`src/rtl/prog_loader_pkg.sv`:
```
// prog_loader_pkg: shared state encoding and stream framing constants for the program loader.
package prog_loader_pkg;
  typedef enum logic [2:0] {IDLE, HDR0, HDR1, DATA, DONE, ERR} state_e;
  localparam int HDR_BYTES = 2;
  localparam int BYTES_PER_WORD = 4;
endpackage

```
`src/rtl/prog_loader_byte_packer.sv`:
```
// byte_packer: assembles little-endian bytes into 32-bit words, flagging the byte that completes a word.
module byte_packer
  import prog_loader_pkg::*;
(
  input  logic        clk_i,
  input  logic        rst_i,
  input  logic        clr_i,
  input  logic        en_i,
  input  logic [7:0]  data_i,
  output logic        word_valid_o,
  output logic [31:0] word_o
);
  localparam int IW = $clog2(BYTES_PER_WORD);
  logic [IW-1:0] idx_q, idx_d;
  logic [31:0] asm_q, asm_d;
  always_comb begin
    asm_d = asm_q;
    asm_d[{idx_q, 3'b000} +: 8] = data_i;
    idx_d = idx_q + 1'b1;
  end
  // the completed word is presented combinationally so the top can register it as the write
  assign word_valid_o = en_i && idx_q == IW'(BYTES_PER_WORD - 1);
  assign word_o = asm_d;
  always_ff @(posedge clk_i or posedge rst_i) begin
    if (rst_i) begin
      idx_q <= '0;
      asm_q <= '0;
    end else if (clr_i) begin
      idx_q <= '0;
      asm_q <= '0;
    end else if (en_i) begin
      idx_q <= idx_d;
      asm_q <= asm_d;
    end
  end
endmodule

```
`src/rtl/prog_loader.sv`:
```
// prog_loader: parses a UART header plus little-endian words and writes them into program memory.
module prog_loader
  import prog_loader_pkg::*;
#(
  parameter int ADDR_W = 14,
  parameter int TIMEOUT_CYC = 1_000_000
) (
  input  logic              clock,
  input  logic              reset,
  input  logic              start_pg,
  input  logic              rx_valid,
  input  logic [7:0]        rx_data,
  output logic              wen,
  output logic [ADDR_W-1:0] waddr,
  output logic [31:0]       wdata,
  output logic              busy,
  output logic              done,
  output logic              err
);
  localparam int TW = $clog2(TIMEOUT_CYC + 1);
  state_e state_q;
  logic [15:0] n_q;
  logic [ADDR_W-1:0] wcnt_q, waddr_q;
  logic [TW-1:0] tmo_q;
  logic [31:0] wdata_q, word;
  logic wen_q, done_q, err_q, word_valid, in_session;
  logic [15:0] n_hdr;
  assign in_session = state_q == HDR0 || state_q == HDR1 || state_q == DATA;
  assign n_hdr = {rx_data, n_q[7:0]};
  byte_packer u_packer (
    .clk_i       (clock),
    .rst_i       (reset),
    .clr_i       (start_pg),
    .en_i        (rx_valid && state_q == DATA && !start_pg),
    .data_i      (rx_data),
    .word_valid_o(word_valid),
    .word_o      (word)
  );
  always_ff @(posedge clock or posedge reset) begin
    if (reset) begin
      state_q <= IDLE;
      n_q     <= '0;
      wcnt_q  <= '0;
      tmo_q   <= '0;
      wen_q   <= 1'b0;
      waddr_q <= '0;
      wdata_q <= '0;
      done_q  <= 1'b0;
      err_q   <= 1'b0;
    end else begin
      wen_q <= 1'b0;
      if (start_pg) begin
        state_q <= HDR0;
        wcnt_q  <= '0;
        tmo_q   <= '0;
        done_q  <= 1'b0;
        err_q   <= 1'b0;
      end else if (in_session) begin
        if (rx_valid) begin
          tmo_q <= '0;
          case (state_q)
            HDR0: begin
              n_q[7:0] <= rx_data;
              state_q  <= HDR1;
            end
            HDR1: begin
              n_q[15:8] <= rx_data;
              if (n_hdr == 16'd0) begin
                state_q <= DONE;
                done_q  <= 1'b1;
              end else if (32'(n_hdr) > (32'd1 << ADDR_W)) begin
                state_q <= ERR;
                err_q   <= 1'b1;
              end else state_q <= DATA;
            end
            default: if (word_valid) begin
              wen_q   <= 1'b1;
              waddr_q <= wcnt_q;
              wdata_q <= word;
              wcnt_q  <= wcnt_q + 1'b1;
              if (32'(wcnt_q) + 32'd1 == 32'(n_q)) begin
                state_q <= DONE;
                done_q  <= 1'b1;
              end
            end
          endcase
        end else if (tmo_q == TW'(TIMEOUT_CYC - 1)) begin
          state_q <= ERR;
          err_q   <= 1'b1;
        end else tmo_q <= tmo_q + 1'b1;
      end
    end
  end
  assign wen = wen_q;
  assign waddr = waddr_q;
  assign wdata = wdata_q;
  assign busy = in_session;
  assign done = done_q;
  assign err = err_q;
endmodule

```
`config.mk`:
```
export PLATFORM = asap7
export DESIGN_NAME = prog_loader
export DESIGN_NICKNAME = d
export VERILOG_FILES = /design/src/rtl/prog_loader_pkg.sv /design/src/rtl/prog_loader_byte_packer.sv /design/src/rtl/prog_loader.sv
export SDC_FILE = /design/constraint.sdc
export NUM_CORES = 1
export LEC_CHECK = 0
export BUFFER_PORTS_ARGS = -buffer_cell BUFx2_ASAP7_75t_R
export CAP_MARGIN = 10
export CORE_MARGIN = 0.5
export CORE_UTILIZATION = 50
export CORNER = TC
export CTS_CLUSTER_SIZE = 40
export DETAILED_ROUTE_END_ITERATION = 12
export PLACE_DENSITY = 0.78
export SETUP_SLACK_MARGIN = 2.0
export SLEW_MARGIN = 30
export SYNTH_ARGS = -nofsm -noshare
export SYNTH_HDL_FRONTEND = slang
export SYNTH_HIERARCHICAL = 1
export SYNTH_MINIMUM_KEEP_SIZE = 0
export SYNTH_SLANG_ARGS = --single-unit
```
`constraint.sdc`:
```
# times in ps, capacitances in fF
create_clock -name clock -period 700 [get_ports clock]
set_input_delay 70 -clock clock [delete_from_list [all_inputs] [get_ports clock]]
set_output_delay 70 -clock clock [all_outputs]
set_load 0.5 [all_outputs]
```
==> metrics.md, run 1 <==
| Metric | Value |
|---|---|
| Max transition margin | `39.9%` |
| Max-cap viol count | `0` |
| Post-Syn Area | `112 um^2` |
| WP data required | `764 ps` |
| Fin Setup TNS | `0 ps` |
| Fin area | `127 um^2` |
| Antenna viol nets, final | `0` |
| Synth top area cells | `DFFASRHQNx1 (46%), AO21x1 (8.6%), OA21x2 (6.9%), NOR2x1 (4.4%), INVx1 (4.0%)` |
| Number of global-route vias before repair | `7088` |
| Clk slew on worst S/H paths | `17 ps` |
| Avg Inst Size Synth | `0.139 um^2` |
| Drt total wl | `2.15 mm` |
| Die area | `255 um^2` |
| Initial DRT Pass Iterations | `4` |
| Placed inst area | `122 um^2` |
| Area grow syn2layout | `13.4%` |
| Synth cell count leaders | `DFFASRHQNx1 (136), AO21x1 (110), INVx1 (103)` |
| Synth top area share | `46.0%` |
| Vias/cell | `7.12` |
| # IOs | `62` |
| # fillers | `1148` |
| Worst min-delay path category | `primary input to async pin` |
| Final worst path period need | `545 ps` |
| Post-CTS Resized | `0` |
| # Post-CTS Setup Buffers | `0` |
| Initial Utilization | `50.7%` |
| M2 Wirelength | `812 um` |
| DIE HEIGHT | `16.0 um` |
| Largest net degree at the start of global routing | `54` |
| FF+latch count, synth | `136` |
| Leak | `99.5 nW` |
| Tot Pwr | `0.535 mW` |
| Wire length on M4 | `203 um` |
| Die W | `16.0 um` |
| WS Path Type | `flop to flop` |
| Max Buffers Root-to-Sink | `2` |
| First-pass GRT wire length | `3.47 mm` |
| Fin nets | `992` |
| Startpoint class of the critical path | `flop` |
| Inserted Clock Buffers | `17` |
| Reg-to-reg critical path endpoint | `wdata[12]` |
| Clock sink count | `136` |
| Share of cells above drive strength 1 | `26.2%` |
| GP Congestion | `0.546` |
| Yosys warnings | `33` |
| FF-to-FF path depth | `9` |
| Seq/Total Area, Yosys | `46.0%` |
| # DRC | `0` |
| CTS root buf | `BUFx4` |
| Final Hold Vio Count | `0` |
| Most numerous cell in the Yosys netlist | `DFFASRHQNx1` |
| FP Rows | `55` |
| Post-synth ARST share | `100%` |
| Core Box Area | `221 um^2` |
| M3 wire len | `1.09 mm` |
| Skew-Pair Late Insertion Delay | `84 ps` |
| DRT iter0 DRCs | `205` |
| Worst VDD drop | `1.82 mV` |
| Final setup vio count | `0` |
| Critical Path Fanout Max | `44` |
| Global route overflow | `0` |
| Synth area leader | `DFFASRHQNx1` |
| R2r setup slk | `155 ps` |
| Final setup skew | `5.42 ps` |
| Crit path capture type | `flop` |
| I/O Buffers | `61` |
| Netlist cell types | `39` |
| Cts hold-fix bufs | `0` |
| Post-synthesis instance total | `806` |
| DP Cell Count | `1071` |
| RSZ-0062 raised after global routing | `no` |
| Max Clock Freq | `1.84 GHz` |
| Via total after detailed routing | `7852` |
| Status | `completed` |
| Reg2reg start | `u_packer/idx_q[1]` |
| Synth Flop Type | `DFFASRHQNx1` |
| Average routed wire per standard cell | `1.95 um` |
| Final Non-Filler Cells | `1103` |
| WP data arrival | `608 ps` |
| Diodes inserted | `0` |
| CTS H-Tree Depth | `4` |
| Pwr Density | `4210 nW/um^2` |
| Post-DP HPWL | `1.44 mm` |
| TritonCTS clock tree | `built` |
| Total GRT Usage | `10.3%` |
| Worst-Margin Slew | `192 ps` |
| Period utilisation layout | `77.8%` |
| Pins Over Slew Limit | `0` |
[cells in the final DEF, fill, tap and decap left out, drive strengths merged, types with 3 or more instances in the layout]
cell,netlist,routed
OA21,76,76
OR3,27,27
BUF,50,91
AOI211,5,5
NAND2,40,40
AND4,14,14
OR5,3,3
NOR2,58,58
OAI21,8,8
AND5,20,20
AND2,22,22
DFFASRHQN,136,136
OA211,4,4
OR2,10,10
TIEHI,2,136
XNOR2,20,20
AO21,110,110
AND3,45,45
XOR2,10,10
INV,106,118
OR4,15,15
AO32,5,5
AOI21,15,15
[registers in the layout, summed over array words and instances (netlist names), 2 cells and up]
| register | cells |
|---|---|
| wdata | 32 |
| u_packer/asm_q | 32 |
| waddr | 14 |
| tmo_q | 20 |
| n_q | 16 |
| state_q | 3 |
| wcnt_q | 14 |
| u_packer/idx_q | 2 |
[worst max-delay path, cell delays in order, from the launching register on]
cell         delay [ps]
DFFASRHQNx1         139
NOR2x2               31
BUFx3                46
NAND2x1              53
INVx1                22
AND5x1               33
BUFx3                36
NAND2x1              26
BUFx3                68
OA21x2               41
[cell type report]
cell class                 count  area (um^2)  area share (%)
tap                          110         3.21            2.52
inverter                     106         4.74            3.73
clock inverter                12         1.12           0.883
sequential                   136         51.6            40.5
tie                          136         5.95            4.68
clock buffer                  20         3.85            3.03
multi-input combinational    512         51.4            40.4
timing repair buffer          71         5.32            4.18
[stage by stage]
stage | hold slack [ps] | util (%) | setup WS [ps]
6_report | 7.79 | 57.5 | 155
5_1_grt | 16.2 | 57.5 | 134
4_1_cts | 19.7 | 57.5 | 167
3_5_place_dp | 58.7 | 55.2 | 170
3_3_place_gp | 58.2 | 55.2 | 177
2_1_floorplan | 56.2 | - | 163
[how the worst max path moves through the flow]
stage                 startpoint    endpoint  slack, ps  depth (start not counted)
2_1_floorplan           start_pg  wcnt_q[11]        163                         15
3_3_place_gp   u_packer/idx_q[1]   wdata[12]        177                          9
3_5_place_dp   u_packer/idx_q[1]   wdata[16]        170                          9
4_1_cts        u_packer/idx_q[1]   wdata[18]        167                          9
5_1_grt        u_packer/idx_q[1]   wdata[20]        134                          9
6_report       u_packer/idx_q[1]   wdata[12]        155                          9
[metal layers]
layer | vias up | global-route usage [%] | part of all wire (%)
M1 | 2932 | - | -
M2 | 4401 | 25.5 | 38
M3 | 465 | 20.4 | 51
M4 | 54 | 2.21 | 9.4
M5 | 0 | 2.57 | 2.0
M6 | 0 | 0 | 0
M7 | - | 0 | 0
[kinds of logic (layout without fill, tap and decap cells)]
group	after synthesis	count (layout)	share of synthesized area, %
other	2	136	0.0780
buffers and inverters	156	209	8.07
XOR/XNOR	30	30	4.29
flip-flops	136	136	46.0
AND/OR/NAND/NOR	256	256	21.6
AO/OA/AOI/OAI	226	226	20.0
[where the power goes]
| part | total [mW] | internal (mW) | leakage, nW | switching (mW) |
|---|---|---|---|---|
| logic | 0.130 | 0.0619 | 71.9 | 0.0682 |
| clock network | 0.223 | 0.122 | 7.07 | 0.101 |
| registers | 0.182 | 0.167 | 20.5 | 0.0159 |
No activity file was read; power rests on OpenSTA's default activity.
==> inputs of run 2 (changes only) <==
- ABC_AREA: default -> 1
- clock period: 700 -> 530 ps (I/O delays scaled with it)
==> metrics.md, run 2 <==
| Metric | Value |
|---|---|
| Synthesized-area fraction occupied by adder cells | `0% (unchanged)` |
| Global route overflow | `0 (unchanged)` |
| Via total after detailed routing | `7949 (was 7852)` |
| # IOs | `62 (unchanged)` |
| Largest family of logic cells by synthesized area | `compound AO/OA/AOI/OAI gates (was simple AND/OR/NAND/NOR gates)` |
| Final Hold Vio Count | `0 (unchanged)` |
| Avg Inst Size Synth | `0.137 um^2 (was 0.139 um^2)` |
| TritonCTS clock tree | `built (unchanged)` |
| FF+latch count, synth | `136 (unchanged)` |
| Final Non-Filler Cells | `1151 (was 1103)` |
| Post-Syn Area | `115 um^2 (was 112 um^2)` |
| DRT iter0 DRCs | `239 (was 205)` |
| Pins Over Slew Limit | `0 (unchanged)` |
| Synth cell count leaders | `INVx1 (144), DFFASRHQNx1 (136), OAI21x1 (102) (was DFFASRHQNx1 (136), AO21x1 (110), INVx1 (103))` |
| Initial Utilization | `50.5% (was 50.7%)` |
| Die area | `262 um^2 (was 255 um^2)` |
| RSZ-0062 raised after global routing | `no (unchanged)` |
| Crit path cell chain | `INVx1 -> AND3x1 -> AND3x1 -> BUFx6f -> NAND2x2 -> INVx6 -> OAI21x1 -> NAND2x2 (was NOR2x2 -> BUFx3 -> NAND2x1 -> INVx1 -> AND5x1 -> BUFx3 -> NAND2x1 -> BUFx3 -> OA21x2)` |
| Post-synthesis instance total | `841 (was 806)` |
| I/O Buffers | `61 (unchanged)` |
| Final setup vio count | `0 (unchanged)` |
| Skew-Pair Late Insertion Delay | `85 ps (was 84 ps)` |
| Critical Path Fanout Max | `82 (was 44)` |
| Average routed wire per standard cell | `1.86 um (was 1.95 um)` |
| Synth Flop Type | `DFFASRHQNx1 (unchanged)` |
| Worst VDD drop | `2.62 mV (was 1.82 mV)` |
| Simple-gate share of the synthesized area | `21.6% (about the same)` |
| Seq/Total Area, Yosys | `44.6% (was 46.0%)` |
| Most numerous cell in the Yosys netlist | `INVx1 (was DFFASRHQNx1)` |
| Drt total wl | `2.14 mm (was 2.15 mm)` |
| Core Box Area | `229 um^2 (was 221 um^2)` |
| CTS H-Tree Depth | `4 (unchanged)` |
| Vias/cell | `6.91 (was 7.12)` |
| Synth top area share | `44.6% (was 46.0%)` |
| Xor-xnor portion of the synthesized cell area | `2.22% (was 4.29%)` |
| FP Rows | `56 (was 55)` |
| Netlist cell types | `36 (was 39)` |
| Yosys warnings | `33 (unchanged)` |
| Synth area leader | `DFFASRHQNx1 (unchanged)` |
| DP Cell Count | `1117 (was 1071)` |
| Max transition margin | `25.2% (was 39.9%)` |
| Initial DRT Pass Iterations | `6 (was 4)` |
| Inserted Clock Buffers | `17 (unchanged)` |
| Commonest non-fill, non-tap cell in the layout | `INVx1` |
| CTS root buf | `BUFx4 (unchanged)` |
| Max Buffers Root-to-Sink | `2 (unchanged)` |
| Final worst path period need | `470 ps (was 545 ps)` |
| Largest net degree at the start of global routing | `83 (was 54)` |
| Area grow syn2layout | `14.2% (was 13.4%)` |
| DIE HEIGHT | `16.2 um (was 16.0 um)` |
| Post-synth ARST share | `100% (unchanged)` |
| First-pass GRT wire length | `3.52 mm (was 3.47 mm)` |
| Max-cap viol count | `0 (unchanged)` |
| WS Path Type | `flop to flop (unchanged)` |
| Slowest-stage cell, CP | `NAND2x2 (was DFFASRHQNx1)` |
| Worst min-delay path category | `primary input to flop (was primary input to async pin)` |
| Crit path capture type | `flop (unchanged)` |
| Synth top area cells | `DFFASRHQNx1 (45%), OAI21x1 (10%), AO21x1 (6.2%), AND3x1 (5.5%), INVx1 (5.5%) (was DFFASRHQNx1 (46%), AO21x1 (8.6%), OA21x2 (6.9%), NOR2x1 (4.4%), INVx1 (4.0%))` |
| # DRC | `0 (unchanged)` |
| Worst-Margin Slew | `239 ps (was 192 ps)` |
| Final setup skew | `5.64 ps (was 5.42 ps)` |
| Startpoint class of the critical path | `flop (unchanged)` |
| Total GRT Usage | `10.2% (was 10.3%)` |
| WP data required | `607 ps (was 764 ps)` |
| Diodes inserted | `0 (unchanged)` |
| Clock sink count | `136 (unchanged)` |
| GP Congestion | `0.580 (was 0.546)` |
| Pwr Density | `5550 nW/um^2 (was 4210 nW/um^2)` |
| Max Clock Freq | `2.13 GHz (was 1.84 GHz)` |
| WP data arrival | `547 ps (was 608 ps)` |
| Antenna viol nets, final | `0 (unchanged)` |
| Fin nets | `1038 (was 992)` |
| PnR worst setup slack | `59.9 ps (was 155 ps)` |
| Number of global-route vias before repair | `7356 (was 7088)` |
| Most frequent cells in the layout | `INVx1 (143), DFFASRHQNx1 (136), TIEHIx1 (136) (was DFFASRHQNx1 (136), TIEHIx1 (136), AO21x1 (110))` |
| # Post-CTS Setup Buffers | `0 (unchanged)` |
| Post-synthesis compound-gate area fraction | `21.9% (was 20.0%)` |
| Fin Setup TNS | `0 ps (unchanged)` |
| CP max stage delay | `156 ps (was 139 ps)` |
| Leak | `96.1 nW (was 99.5 nW)` |
| Die W | `16.2 um (was 16.0 um)` |
| # fillers | `1222 (was 1148)` |
| Share of cells above drive strength 1 | `16.6% (was 26.2%)` |
| Post-DP HPWL | `1.49 mm (was 1.44 mm)` |
| Tot Pwr | `0.732 mW (was 0.535 mW)` |
| Clk slew on worst S/H paths | `15 ps (was 17 ps)` |
| Period utilisation layout | `88.7% (was 77.8%)` |
| Dpl ws | `121 ps (was 170 ps)` |
| Status | `completed (unchanged)` |
[run 2: final cells by class]
class / count / area, um^2 / area share (%)
Timing Repair Buffer: 74 / 6.08 / 4.61
Tap cell: 112 / 3.27 / 2.48
Clock buffer: 21 / 4.13 / 3.13
Inverter: 150 / 6.81 / 5.16
Tie cell: 136 / 5.95 / 4.51
Clock inverter: 11 / 1.25 / 0.951
Sequential cell: 136 / 51.6 / 39.1
Multi-Input combinational cell: 511 / 52.9 / 40.1
[run 2: repair_timing]
item,4_1_cts,5_1_grt
hold endpoints to repair,14,0
hold buffers,2,0
resized for setup,0,0
[run 2: final timing paths]
kind	startpoint	endpoint	slack [ps]	depth (start not counted)
worst min-delay path	rx_valid	state_q[2]	5	4
min in group asynchronous	reset	wdata[3]	11	4
worst min register to register	waddr[0]	waddr[0]	58	1
max in group asynchronous	reset	wcnt_q[3]	397	6
worst max register to register	state_q[1]	u_packer/asm_q[5]	60	8
worst max-delay path	state_q[1]	u_packer/asm_q[5]	60	8
[run 2: power breakdown]
part | switching [mW] | internal (mW)
registers | 0.0266 | 0.221
logic | 0.106 | 0.0724
clock network | 0.134 | 0.171
total | 0.267 | 0.465
[run 2: layer usage]
metal / track usage, % / vias up / wire, um
M6: 0 / 0 / 0
M3: 21.4 / 431 / 1120
M1: - / 2977 / -
M5: 1.89 / 0 / 35
M7: 0 / - / 0
M4: 2.30 / 61 / 173
M2: 24.5 / 4480 / 811
[run 2: critical path, delay by kind of cell (launching register included)]
family	cells	cell delay (ps)
and+or+nand+nor	4	215
DFF	1	63
buffers and inverters	3	85
AOI/OAI and AO/OA	1	21
[run 2: kinds of logic after synthesis]
kind of cell,after synthesis
compound gates,238
xor+xnor,16
buf+inv,192
flops,136
other cells,2
simple gates,257
[run 2: per-stage QoR]
step	util, %	hold WS (ps)	area [um^2]
2_1_floorplan	-	56.0	121
3_3_place_gp	55.0	58.6	126
3_5_place_dp	55.3	58.4	126
4_1_cts	57.7	2.42	132
5_1_grt	57.7	0.417	132
6_report	57.7	5.07	132
